`src/rtl/ecc_host_link_if.sv`:
```
// ecc_host_link_if: host-side word streams of the ECC host link.
// s_* carries scalar words into the link, m_* carries result words back to the host.
interface ecc_host_link_if #(
  parameter int unsigned WORD_W = 32
);
  logic [WORD_W-1:0] s_data;
  logic              s_valid;
  logic              s_ready;
  logic [WORD_W-1:0] m_data;
  logic              m_valid;
  logic              m_ready;
  logic              m_last;

  // Host side: produces scalar words, consumes result words.
  modport master (
    output s_data, s_valid, m_ready,
    input  s_ready, m_data, m_valid, m_last
  );

  // Link side: consumes scalar words, produces result words.
  modport slave (
    input  s_data, s_valid, m_ready,
    output s_ready, m_data, m_valid, m_last
  );
endinterface

```
`src/rtl/ecc_host_link.sv`:
```
// ecc_host_link: host-side front end for the 163-bit ECC point-multiplication top.
// Loads the scalar as six 32-bit words (LSW first), pulses ecc_enable, waits for a fresh
// rise of ecc_done, captures dx/dy and returns them as twelve words (dx LSW first, then dy).
// Build macro ECC_LINK_TIMEOUT_EN adds a WAIT watchdog driving the sticky err flag.
module ecc_host_link #(
  parameter int unsigned KEY_W  = 163,
  parameter int unsigned WORD_W = 32,
  parameter int unsigned NWORDS = 6
`ifdef ECC_LINK_TIMEOUT_EN
  , parameter int unsigned TIMEOUT_CYC = 1048576
`endif
) (
  input  logic              clk,
  input  logic              rst,
  ecc_host_link_if.slave    host,
  output logic [KEY_W-1:0]  ecc_din,
  output logic              ecc_enable,
  input  logic [KEY_W-1:0]  ecc_dx,
  input  logic [KEY_W-1:0]  ecc_dy,
  input  logic              ecc_done,
  output logic              busy,
  output logic              err
);

  localparam int unsigned NBEATS = 2 * NWORDS;
  localparam int unsigned CNT_W  = $clog2(NBEATS);

  typedef enum logic [2:0] {
    S_LOAD,
    S_START,
    S_WAIT,
    S_CAPTURE,
    S_SEND
  } state_t;

  state_t             state_q;
  state_t             state_d;
  logic [CNT_W-1:0]   cnt_q;
  logic [CNT_W-1:0]   beat_nxt;
  logic               done_q;
  logic               done_rise;
  logic               timeout_hit;
  logic               load_beat;
  logic               send_beat;
  logic               send_enter;
  logic [KEY_W-1:0]   dx_q;
  logic [KEY_W-1:0]   dy_q;
  logic [KEY_W-1:0]   src_x;
  logic [KEY_W-1:0]   src_y;
  logic [KEY_W-1:0]   din_nxt;
  int unsigned        din_shift;
  logic [WORD_W-1:0]  word_nxt;
  logic               s_ready_q;
  logic               m_valid_q;
  logic [WORD_W-1:0]  m_data_q;
  logic               m_last_q;

  // Host word k of a KEY_W value; bits above KEY_W read as zero.
  function automatic logic [WORD_W-1:0] word_of(input logic [KEY_W-1:0] v, input int unsigned k);
    return WORD_W'(v >> (k * WORD_W));
  endfunction

  assign done_rise = ecc_done & ~done_q;

  assign host.s_ready = s_ready_q;
  assign host.m_valid = m_valid_q;
  assign host.m_data  = m_data_q;
  assign host.m_last  = m_last_q;

  // State register.
  always_ff @(posedge clk or negedge rst) begin
    if (!rst) state_q <= S_LOAD;
    else      state_q <= state_d;
  end

  // Next-state logic and per-cycle handshake strobes.
  always_comb begin
    state_d   = state_q;
    load_beat = 1'b0;
    send_beat = 1'b0;
    case (state_q)
      S_LOAD: begin
        if (host.s_valid && s_ready_q) begin
          load_beat = 1'b1;
          if (cnt_q == CNT_W'(NWORDS - 1)) state_d = S_START;
        end
      end
      S_START: state_d = S_WAIT;
      S_WAIT: begin
        if (done_rise)        state_d = S_CAPTURE;
        else if (timeout_hit) state_d = S_SEND;
      end
      S_CAPTURE: state_d = S_SEND;
      S_SEND: begin
        if (m_valid_q && host.m_ready) begin
          send_beat = 1'b1;
          if (cnt_q == CNT_W'(NBEATS - 1)) state_d = S_LOAD;
        end
      end
      default: state_d = S_LOAD;
    endcase
  end

  assign send_enter = (state_q != S_SEND) && (state_d == S_SEND);

  // Scalar with the current host word merged in; bits shifted past KEY_W are dropped.
  always_comb begin
    din_shift = 32'(cnt_q) * WORD_W;
    din_nxt   = (ecc_din & ~(KEY_W'({WORD_W{1'b1}}) << din_shift))
              | (KEY_W'(host.s_data) << din_shift);
  end

  // Next result word: beat 0 on SEND entry, otherwise the beat after the current one.
  always_comb begin
    word_nxt = '0;
    src_x    = (state_q == S_CAPTURE) ? ecc_dx : dx_q;
    src_y    = (state_q == S_CAPTURE) ? ecc_dy : dy_q;
    beat_nxt = (state_q == S_SEND) ? cnt_q + CNT_W'(1) : '0;
    if (beat_nxt < CNT_W'(NWORDS)) word_nxt = word_of(src_x, 32'(beat_nxt));
    else                           word_nxt = word_of(src_y, 32'(beat_nxt - CNT_W'(NWORDS)));
  end

  // Datapath and registered outputs.
  always_ff @(posedge clk or negedge rst) begin
    if (!rst) begin
      cnt_q      <= '0;
      done_q     <= 1'b0;
      ecc_din    <= '0;
      ecc_enable <= 1'b0;
      busy       <= 1'b0;
      s_ready_q  <= 1'b0;
      dx_q       <= '0;
      dy_q       <= '0;
      m_valid_q  <= 1'b0;
      m_data_q   <= '0;
      m_last_q   <= 1'b0;
    end else begin
      done_q     <= ecc_done;
      ecc_enable <= (state_d == S_START);
      busy       <= (state_d != S_LOAD);
      s_ready_q  <= (state_d == S_LOAD);
      if (load_beat) begin
        ecc_din <= din_nxt;
        cnt_q   <= (state_d == S_START) ? '0 : cnt_q + CNT_W'(1);
      end
      if (state_q == S_CAPTURE) begin
        dx_q  <= ecc_dx;
        dy_q  <= ecc_dy;
        cnt_q <= '0;
      end
      if (send_enter) begin
        m_valid_q <= 1'b1;
        m_data_q  <= word_nxt;
        m_last_q  <= 1'b0;
      end else if (send_beat) begin
        if (state_d == S_LOAD) begin
          m_valid_q <= 1'b0;
          m_data_q  <= '0;
          m_last_q  <= 1'b0;
          cnt_q     <= '0;
        end else begin
          cnt_q     <= beat_nxt;
          m_data_q  <= word_nxt;
          m_last_q  <= (beat_nxt == CNT_W'(NBEATS - 1));
        end
      end
    end
  end

`ifdef ECC_LINK_TIMEOUT_EN
  localparam int unsigned TO_W = $clog2(TIMEOUT_CYC + 1);

  logic [TO_W-1:0] wait_cnt_q;
  logic            err_q;

  assign timeout_hit = (state_q == S_WAIT) && (wait_cnt_q == TO_W'(TIMEOUT_CYC - 1));
  assign err         = err_q;

  // Watchdog: counts WAIT cycles from zero; an expiry latches err until reset.
  always_ff @(posedge clk or negedge rst) begin
    if (!rst) begin
      wait_cnt_q <= '0;
      err_q      <= 1'b0;
    end else begin
      if (state_q != S_WAIT) wait_cnt_q <= '0;
      else                   wait_cnt_q <= wait_cnt_q + TO_W'(1);
      if (timeout_hit && !done_rise) err_q <= 1'b1;
    end
  end
`else
  assign timeout_hit = 1'b0;
  assign err         = 1'b0;
`endif

endmodule
```
`src/flat_wrapper.sv`:
```
// flat-port wrapper written by rule: the top's interface ports become plain ports
module ecc_host_link_flat 
#(
  parameter int unsigned KEY_W  = 163,
  parameter int unsigned WORD_W = 32,
  parameter int unsigned NWORDS = 6

)
  (clk, rst, ecc_din, ecc_enable, ecc_dx, ecc_dy, ecc_done, busy, err, host_s_data, host_s_valid, host_m_ready, host_s_ready, host_m_data, host_m_valid, host_m_last);
  ecc_host_link_if #(.WORD_W(WORD_W)) host_i ();
  input  logic clk;
  input  logic rst;
  output logic [KEY_W-1:0] ecc_din;
  output logic ecc_enable;
  input  logic [KEY_W-1:0] ecc_dx;
  input  logic [KEY_W-1:0] ecc_dy;
  input  logic ecc_done;
  output logic busy;
  output logic err;
  input wire logic [$bits(host_i.s_data)-1:0] host_s_data;
  input wire logic [$bits(host_i.s_valid)-1:0] host_s_valid;
  input wire logic [$bits(host_i.m_ready)-1:0] host_m_ready;
  output wire logic [$bits(host_i.s_ready)-1:0] host_s_ready;
  output wire logic [$bits(host_i.m_data)-1:0] host_m_data;
  output wire logic [$bits(host_i.m_valid)-1:0] host_m_valid;
  output wire logic [$bits(host_i.m_last)-1:0] host_m_last;
  assign host_i.s_data = host_s_data;
  assign host_i.s_valid = host_s_valid;
  assign host_i.m_ready = host_m_ready;
  assign host_s_ready = host_i.s_ready;
  assign host_m_data = host_i.m_data;
  assign host_m_valid = host_i.m_valid;
  assign host_m_last = host_i.m_last;
  ecc_host_link #(.KEY_W(KEY_W), .WORD_W(WORD_W), .NWORDS(NWORDS)) u_core (.clk(clk), .rst(rst), .host(host_i), .ecc_din(ecc_din), .ecc_enable(ecc_enable), .ecc_dx(ecc_dx), .ecc_dy(ecc_dy), .ecc_done(ecc_done), .busy(busy), .err(err));
endmodule
```
`config.mk`:
```
export PLATFORM = asap7
export DESIGN_NAME = ecc_host_link_flat
export DESIGN_NICKNAME = d
export VERILOG_FILES = /design/src/rtl/ecc_host_link_if.sv /design/src/rtl/ecc_host_link.sv /design/src/flat_wrapper.sv
export SDC_FILE = /design/constraint.sdc
export NUM_CORES = 1
export LEC_CHECK = 0
export BUFFER_PORTS_ARGS = -buffer_cell BUFx4_ASAP7_75t_R
export CAP_MARGIN = 20
export CORE_ASPECT_RATIO = 0.9
export CORE_MARGIN = 2
export CORE_UTILIZATION = 55
export CORNER = BC
export CTS_BUF_LIST = BUFx2_ASAP7_75t_R
export CTS_CLUSTER_DIAMETER = 40
export DETAILED_ROUTE_END_ITERATION = 16
export PLACE_DENSITY = 0.82
export SLEW_MARGIN = 15
export SYNTH_ARGS = -nofsm -noshare
export SYNTH_HDL_FRONTEND = slang
export SYNTH_SLANG_ARGS = --single-unit
export TNS_END_PERCENT = 5
```
`constraint.sdc`:
```
# times in ps, capacitances in fF
create_clock -name clk -period 355 [get_ports clk]
set_input_delay 71 -clock clk [delete_from_list [all_inputs] [get_ports clk]]
set_output_delay 71 -clock clk [all_outputs]
set_load 0.5 [all_outputs]
```
==> impl_metrics.ini, run 1 <==
[yosys]
synth.most_common_cell = DFFASRHQNx1
synth_area_um2 = 404
ys_seq_elements = 534
yosysTopAreaCell = DFFASRHQNx1
yosys_warnings = 1
synth_commonest_cells = DFFASRHQNx1, INVx1, AO21x1, OA21x2, BUFx2
yosys.cell_types.count = 44
seq_area_frac_synth_pct = 50.1
synthTopCellsByArea = DFFASRHQNx1, OA21x2, AO21x1, NAND2x1, INVx1
yosysTopAreaCellShare_pct = 50.1
synthFlopType = DFFASRHQNx1
syn_area_per_cell_um2 = 0.145
netlist_instances = 2794
synthArstFlopShare_pct = 100

[worst_setup_path]
crit_path_max_incr_delay_ps = 68
worst-r2r-cell-count = 6
crit_fanout = 105
required_ps = 431
path_cells = BUFx6f, OR4x1, OA21x2, AO222x2, OA211x2, OR3x1
worstSetupPathDepth = 6
crit_buf_inv = 1
worst_path_dominant_cell_family = simple AND/OR/NAND/NOR gates
worstSetupStartpointType = register
slowest_stage = DFFASRHQNx1
path_class = reg -> reg
cp.arrival_ps = 416
cp-end-kind = register

[floorplan]
die_y_um = 29.7
ios = 564
start_util_pct = 55.9
dieArea_um2 = 968
rows = 94
core_area_um2 = 724
dieWidth_um = 32.6

[route]
vias = 32600
drc = 0
routed_wl_um = 12100
ant_nets = 0
dr.pass1.iters = 5
routed_via_density = 7.60
wl_per_cell_um = 2.81
first_iter_violations = 1115

[sta]
setup_tns_ps = 0
min_period_ps = 340
finalSetupViolCount = 0
setup_ws_ps = 15.2
final_max_slew_viol_count = 0
hold_violations = 0
finClkSkew_ps = 9.54
rsz0062_at_grt = false
min_period_over_period_pct = 95.7
hold_ws_ps = 12.0
tightest_slew_ps = 262
max_freq_mhz = 2940
slew-limit-headroom_pct = 18.1

[min_path]
min_path_cells = 2
hp-class = in -> reg

[grt]
grt_use_m3_pct = 27.1
grtUsagem2_pct = 31.6
first_global_vias = 27900
busiest_layer = M2
use_m4_pct = 7.42
track_usage_pct = 14.3
grt_pass1_wl_um = 17400
grt_overflow_total = 0
grt_max_degree = 106

[clocking]
cts_max_path_buffers = 3
cts_buffers = 91
cts_setup_buffers = 0
cts_tree = done
htree_num_levels = 3
root_buffer = BUFx2
cts_sinks = 534
insertion_delay_ps = 86
cts.clk_slew.worst_paths_ps = 18

[power_and_ir_drop]
powerDensity_nw_per_um2 = 23000
cellLeakagePower_nw = 255
ir_worst_vdd_v = 0.00919

[place]
dp.cells = 3976
dp_slack_ps = 51.1
place.gp.congestion = 0.603
portBuffers = 562
dp_hpwl_um = 8740

[layout]
drive_above_1_share_pct = 38.1
post-route-util_pct = 70.1
finalNonFillerCells = 4291
diodes = 0
syn2layout_area_growth_pct = 25.5
nets = 4367
nFillCells = 3610

[run_status]
outcome = complete, no violations

[flow_run]
max_cap_viol_count = 0
[kinds of logic after synthesis]
| family | synth area share (%) |
|---|---|
| compound gates | 22.9 |
| xor+xnor | 0.159 |
| simple gates | 18.2 |
| flops | 50.1 |
| other cells | 0.0216 |
| buf+inv | 8.71 |
[stage by stage]
stage | total power, mW | cell area, um^2
finish | 11.6 | 507
global route | 12.0 | 507
CTS | 11.6 | 503
detailed placement | 10.3 | 485
global placement | 10.2 | 485
floorplan | 8.79 | 428
[repair_timing]
item / in CTS / in global routing
endpoints found under the setup margin: 0 / 0
resized for setup: 0 / 0
hold buffers: 109 / 62
hold endpoints to repair: 162 / 159
[state kept, by name, indices dropped and copies added, names as in the netlist]
name / count
u_core.dx_q: 163
u_core.ecc_enable: 1
u_core.dy_q: 163
u_core.host.m_valid: 1
u_core.host.m_data: 32
u_core.state_q: 3
u_core.host.m_last: 1
u_core.busy: 1
u_core.ecc_din: 163
u_core.done_q: 1
u_core.host.s_ready: 1
u_core.cnt_q: 4
[cell type report]
cell class / count / area, um^2 / share of cell area, %
clock buffer: 125 / 9.11 / 1.80
clock inverter: 19 / 1.15 / 0.227
inverter: 389 / 17.1 / 3.37
multi-input combinational: 1629 / 167 / 32.9
sequential: 534 / 202 / 39.9
tap: 236 / 6.88 / 1.36
tie: 535 / 23.4 / 4.61
timing repair buffer: 824 / 80.2 / 15.8
[report_power, final]
group / total, mW / leakage [nW] / internal [mW] / switching, mW
sequential: 4.73 / 63.4 / 3.98 / 0.748
combinational: 5.61 / 186 / 3.13 / 2.48
clock: 1.31 / 6.10 / 0.476 / 0.833
total: 11.6 / 255 / 7.59 / 4.06
[routing by layer]
metal / wire length, um / part of all wire (%) / up-vias
M6: 3 / 0.025 / 2
M5: 659 / 5.5 / 14
M3: 5600 / 46 / 3234
M4: 2140 / 18 / 520
M7: 1 / 0.0083 / -
M1: - / - / 11400
M2: 3670 / 30 / 17500
[path summary, 6_finish.rpt]
kind / from / end / slack (ps)
hold reg to reg: u_core.dx_q[126] / u_core.dx_q[126] / 38
min in group asynchronous: rst / u_core.dx_q[54] / 19
hold / removal: host_s_data[1] / u_core.ecc_din[1] / 12
setup / recovery: u_core.state_q[0] / u_core.host.m_data[24] / 15
max in group asynchronous: rst / u_core.dx_q[59] / 117
setup reg to reg: u_core.state_q[0] / u_core.host.m_data[24] / 15
[layout by cell type (no fill, tap or decap), types with 27 or more instances in the layout]
| cell | count |
|---|---|
| BUFx4 | 561 |
| DFFASRHQNx1 | 534 |
| TIEHIx1 | 534 |
| INVx1 | 386 |
| BUFx2 | 296 |
| AO21x1 | 264 |
| OA21x2 | 262 |
| NAND2x1 | 197 |
| NOR2x1 | 174 |
| OR4x1 | 156 |
| AND2x2 | 104 |
| AO221x1 | 74 |
| AOI21x1 | 56 |
| OA211x2 | 55 |
| OR2x2 | 54 |
| BUFx3 | 52 |
| BUFx6f | 39 |
| AND4x1 | 37 |
| AND3x1 | 33 |
| OR3x1 | 31 |
| AO33x2 | 27 |
No activity file was read; power rests on OpenSTA's default activity.
==> run 2: changes to the inputs <==
--- a/config.mk
+++ b/config.mk
@@ -8,7 +8,6 @@
 export BUFFER_PORTS_ARGS = -buffer_cell BUFx4_ASAP7_75t_R
 export CAP_MARGIN = 20
 export CORE_ASPECT_RATIO = 0.9
-export CORE_MARGIN = 2
 export CORE_UTILIZATION = 55
 export CORNER = BC
 export CTS_BUF_LIST = BUFx2_ASAP7_75t_R
==> run 2 against run 1 <==
Effect of this change:
- combinational power about the same
- clock power about the same
- maximum frequency up 2.8%
- final cell count decreased by 0.35%
- global-route usage grew 1.7 points
- critical path type unchanged
- via count fell by 0.15%
- worst setup slack improved by 9.3 ps
- hold slack lost 1.6 ps
- utilization decreased by 0.23 points
- clock skew up 0.52 ps
==> impl_metrics.ini, run 2 (synthesis results as in run 1) <==
[route]
wl_m2_um = 3520
wl_m3_um = 5470
ant_nets = 0
wl_per_cell_um = 2.71
drc = 0
first_iter_violations = 1120
routed_via_density = 7.61
dr.pass1.iters = 4
vias = 32600
wl_m4_um = 2030
routed_wl_um = 11600

[layout]
final-seq-area_um2 = 202
drive_above_1_share_pct = 37.8
nFillCells = 3661
multi_input_area_um2 = 167
nets = 4345
post-route-util_pct = 69.9
final_common_cell = BUFx4
layout_common_cells = BUFx4, DFFASRHQNx1, TIEHIx1, INVx1, BUFx2
largestRegisters = u_core.dx_q: 163 flops, u_core.dy_q: 163 flops, u_core.ecc_din: 163 flops
diodes = 0
syn2layout_area_growth_pct = 25.0

[min_path]
hp-class = in -> async

[clocking]
cts_max_path_buffers = 3
cts_buffers = 90
root_buffer = BUFx2
cts.clk_slew.worst_paths_ps = 20
post_cts_resized = 0
htree_num_levels = 3
cts_sinks = 534
insertion_delay_ps = 88
cts_tree = done

[place]
place.gp.congestion = 0.609
dp_hpwl_um = 8360
dp_slack_ps = 57.2
portBuffers = 562

[worst_setup_path]
worstSetupPathDepth = 7
crit_path_max_incr_delay_ps = 71
cp-end-kind = register
r2r-end = u_core.host.m_data[22]
path_cells = INVx2, BUFx6f, OA211x2, AO221x1, OA221x2, OA22x2, OAI21x1
slowest_stage = OA211x2
cp.arrival_ps = 400
path_class = reg -> reg
crit_fanout = 108
worst_path_dominant_cell_family = compound AO/OA/AOI/OAI gates
worst-r2r-cell-count = 7
ff2ff_setup_slack_ps = 24
reg2reg_from = u_core.state_q[1]
required_ps = 424
crit_buf_inv = 2
worstSetupStartpointType = register

[power_and_ir_drop]
ir_worst_vdd_v = 0.00765
powerDensity_nw_per_um2 = 23100
p_total_mw = 11.7
cellLeakagePower_nw = 252

[sta]
finClkSkew_ps = 10.1
setup_tns_ps = 0
hold_ws_ps = 10.4
max_freq_mhz = 3030
rsz0062_at_grt = false
setup_ws_ps = 24.4
min_period_ps = 331
hold_violations = 0
finalSetupViolCount = 0
tightest_slew_ps = 253
final_max_slew_viol_count = 0
slew-limit-headroom_pct = 20.8
min_period_over_period_pct = 93.1

[floorplan]
dieWidth_um = 30.6
rows = 94
die_y_um = 27.7
core_area_um2 = 724
start_util_pct = 55.9
dieArea_um2 = 848
ios = 564

[grt]
grt_pass1_wl_um = 16900
first_global_vias = 28400
grt_max_degree = 111
track_usage_pct = 16.0
grt_overflow_total = 0

[flow_run]
max_cap_viol_count = 0

[run_status]
outcome = complete, no violations
run 2: cell count changes in the layout (fill, tap and decap cells not counted), sizes merged:
cell	before	now
BUF	949	929
INV	408	413
run 2: timing repair:
action | 4_1_cts | 5_1_grt
hold endpoints to repair | 292 | 42
hold buffers | 140 | 32
setup buffers | 0 | 0
run 2: metal layers:
metal / vias to the layer above / GRT usage, %
M3: 3385 / 31.2
M5: 12 / 4.61
M6: 2 / 0
M1: 11400 / -
M7: - / 0
M2: 17300 / 37.4
M4: 511 / 5.92
run 2: worst register-to-register path, stage delays in order, from the launching register on:
cell         delay (ps)
DFFASRHQNx1          63
INVx2                14
BUFx6f               27
OA211x2             128
AO221x1              24
OA221x2              30
OA22x2               22
OAI21x1               6
run 2: through the flow:
step                      cells  cell area (um^2)
after floorplan            3327               428
after global placement     3954               482
after detailed placement   3954               482
after CTS                  4244               503
after global routing       4276               506
final                      4276               506
run 2: cell type report:
cell class / count / share of cell area, %
Sequential cell: 534 / 40.0
Multi-Input combinational cell: 1629 / 33.0
Timing Repair Buffer: 803 / 15.4
Tie cell: 535 / 4.63
Inverter: 389 / 3.38
Clock buffer: 126 / 1.82
Tap cell: 236 / 1.36
Clock inverter: 24 / 0.297
run 2: worst max-delay path by stage:
stage | slack (ps) | startpoint | end
after CTS | 50 | u_core.cnt_q[0] | u_core.host.m_data[10]
after floorplan | 105 | u_core.state_q[1] | u_core.host.m_data[4]
after global placement | 57 | u_core.state_q[0] | u_core.host.m_data[30]
after global routing | 35 | u_core.state_q[0] | u_core.dx_q[86]
after detailed placement | 57 | u_core.state_q[0] | u_core.host.m_data[30]
final | 24 | u_core.state_q[1] | u_core.host.m_data[22]
run 2: report_power, final:
group,leakage (nW),switching (mW),internal [mW]
logic,182,2.49,3.12
registers,63.4,0.760,3.98
clock network,6.38,0.844,0.486
total,252,4.09,7.58
==> run 3: changes to the inputs <==
--- a/config.mk
+++ b/config.mk
@@ -5,9 +5,11 @@
 export SDC_FILE = /design/constraint.sdc
 export NUM_CORES = 1
 export LEC_CHECK = 0
+export ABC_AREA = 1
 export BUFFER_PORTS_ARGS = -buffer_cell BUFx4_ASAP7_75t_R
 export CAP_MARGIN = 20
 export CORE_ASPECT_RATIO = 0.9
+export CORE_MARGIN = 0.75
 export CORE_UTILIZATION = 55
 export CORNER = BC
 export CTS_BUF_LIST = BUFx2_ASAP7_75t_R
==> run 3 against run 2 <==
Effect of this change:
- register-to-register slack worse by 18 ps
- largest power group unchanged
- largest cell class unchanged
- critical path type unchanged
- cell area up 4.9%
- die area up 0.32%
- final cell count up 6.8%
- routed wire length up 2.2%
- synthesized cell count up 6.7%
- sequential power down 50%
==> impl_metrics.ini, run 3 <==
[grt]
grt_max_degree = 111
track_usage_pct = 16.5
first_global_vias = 28500
grt_use_m3_pct = 32.7
busiest_layer = M2
grtUsagem2_pct = 37.7
grt_overflow_total = 0
use_m4_pct = 7.09
grt_pass1_wl_um = 17200

[sta]
setup_ws_ps = 6.31
min_period_ps = 349
tightest_slew_ps = 253
finalSetupViolCount = 0
slew-limit-headroom_pct = 20.8
hold_violations = 0
final_max_slew_viol_count = 0
setup_tns_ps = 0
max_freq_mhz = 2870
finClkSkew_ps = 10.0
min_period_over_period_pct = 98.2
rsz0062_at_grt = false

[worst_setup_path]
cp.arrival_ps = 417
crit_buf_inv = 1
crit_fanout = 110
required_ps = 423
worstSetupStartpointType = register
ff2ff_setup_slack_ps = 6
worst_path_dominant_cell_family = simple AND/OR/NAND/NOR gates
path_class = reg -> reg
worstSetupPathDepth = 9
path_common_cell = NAND2x1
path_cells = NOR2x2, NAND2x2, BUFx24, NAND2x1, OA21x2, AOI22x1, AOI21x1, OAI21x1, NAND2x1
reg2reg_from = u_core.state_q[0]
cp-end-kind = register
crit_path_max_incr_delay_ps = 65
cp-endpoint = u_core.host.m_data[15]
slowest_stage = DFFASRHQNx1
worst-r2r-cell-count = 9
crit_start = u_core.state_q[0]
r2r-end = u_core.host.m_data[15]

[place]
dp_slack_ps = 33.6
dp_hpwl_um = 8840
place.gp.congestion = 0.632
dp.cells = 4201
portBuffers = 562

[yosys]
seq_area_frac_synth_pct = 48.1
synthFlopType = DFFASRHQNx1
synthAdderAreaFrac_pct = 0
syn_area_per_cell_um2 = 0.141
synth_commonest_cells = DFFASRHQNx1, INVx1, NOR2x1, NAND2x1, OAI21x1
synth-compound-area-share_pct = 20.2
synth_area_um2 = 421
yosysTopAreaCellShare_pct = 48.1
yosys.cell_types.count = 30
ys_seq_elements = 534
yosys.area_share.xor_xnor_pct = 0.152
synthArstFlopShare_pct = 100
yosys_warnings = 1
synth_comb_area_leader = simple AND/OR/NAND/NOR gates
yosysTopAreaCell = DFFASRHQNx1
netlist_instances = 2980
synthSimpleGateAreaFrac_pct = 23.4
synth.most_common_cell = DFFASRHQNx1
synthTopCellsByArea = DFFASRHQNx1, NOR2x1, OAI21x1, NAND2x1, AOI21x1

[route]
dr.pass1.iters = 6
routed_wl_um = 11900
drc = 0
wl_per_cell_um = 2.60
routed_via_density = 7.11
vias = 32500
first_iter_violations = 826
ant_nets = 0

[clocking]
post_cts_resized = 0
cts_tree = done
htree_num_levels = 3
cts.clk_slew.worst_paths_ps = 20
cts_sinks = 534
insertion_delay_ps = 89
cts_buffers = 91
cts_max_path_buffers = 3
root_buffer = BUFx2

[power_and_ir_drop]
p_total_mw = 8.42
clock_power_share_pct = 16.1
powerDensity_nw_per_um2 = 15900
sw_frac_of_total_pct = 46.6
ir_worst_vdd_v = 0.0123
switching_power_mw = 3.93
pwr-share-seq_pct = 28.2
cellLeakagePower_nw = 286
p_int_mw = 4.49
pwr-share-comb_pct = 55.7

[layout]
diodes = 0
finalNonFillerCells = 4566
layout_common_cells = BUFx4, DFFASRHQNx1, TIEHIx1, INVx1, NOR2x1
largestRegisters = u_core.dx_q: 163 flops, u_core.dy_q: 163 flops, u_core.ecc_din: 163 flops
final_common_cell = BUFx4
nets = 4631
syn2layout_area_growth_pct = 26.1
drive_above_1_share_pct = 29.7

[floorplan]
core_area_um2 = 754
start_util_pct = 55.8
die_y_um = 27.7
dieWidth_um = 30.7
rows = 96
ios = 564
dieArea_um2 = 850

[run_status]
outcome = complete, no violations

[min_path]
min_path_cells = 3
hp-class = in -> reg

[flow_run]
max_cap_viol_count = 0
-- run 3: cell types whose count changed in the layout (fill, tap and decap cells not counted), moves of 74 or more --
cell	before	now
NOR2x1	174	377
AO221x1	74	0
OA21x2	262	127
AOI21x1	56	184
NAND3x1	1	104
OAI21x1	10	234
OR4x1	156	3
NAND2x1	197	288
-- run 3: layout make-up --
class	count	area [um^2]
multi-input combinational	1801	185
fill	3713	224
tie	535	23.4
tap	241	7.03
timing repair buffer	850	82.2
clock inverter	17	1.18
clock buffer	133	9.70
sequential	534	202
inverter	455	20.0
-- run 3: kinds of logic (layout without fill, tap and decap cells) --
kind of cell	Yosys count	in the layout
XOR/XNOR	4	4
flip-flops	534	534
other	2	535
AO/OA/AOI/OAI	796	796
AND/OR/NAND/NOR	1001	1001
buffers and inverters	643	1455
-- run 3: what timing repair did --
action	CTS	global route
setup buffers	0	0
hold buffers	164	51
endpoints found under the hold margin	283	51
setup endpoints to repair	0	0
-- run 3: power by group through the flow --
stage / logic [mW] / registers (mW) / clock network [mW]
after floorplan: 3.22 / 2.38 / 0
after global placement: 4.57 / 2.41 / 0
after detailed placement: 4.58 / 2.42 / 0
after CTS: 4.63 / 2.37 / 1.35
after global routing: 4.83 / 2.38 / 1.44
final: 4.69 / 2.37 / 1.36
-- run 3: how the worst min path moves through the flow --
stage | startpoint | end
finish | ecc_dy[142] | u_core.dy_q[142]
global route | ecc_dy[151] | u_core.dy_q[151]
CTS | ecc_dy[93] | u_core.dy_q[93]
detailed placement | u_core.dx_q[68] | u_core.dx_q[68]
global placement | u_core.dx_q[68] | u_core.dx_q[68]
floorplan | u_core.dx_q[68] | u_core.dx_q[68]
-- run 3: through the flow --
stage                     utilization [%]  hold WS, ps  area [um^2]
after floorplan                         -         35.8          444
after global placement               66.8         36.6          504
after detailed placement             66.8         37.0          504
after CTS                            69.8      0.00172          527
after global routing                 70.3      -0.0718          531
final                                70.3         8.56          531
-- run 3: tightest hold or removal path, cell delays in order --
cell and delay, ps:
BUFx4 16, OAI21x1 13, INVx1 6
-- run 3: metal layers --
metal | wire, um | part of all wire, %
M6 | 3 | 0.025
M5 | 520 | 4.4
M3 | 5680 | 48
M4 | 2060 | 17
M2 | 3600 | 30
M7 | 0 | 0
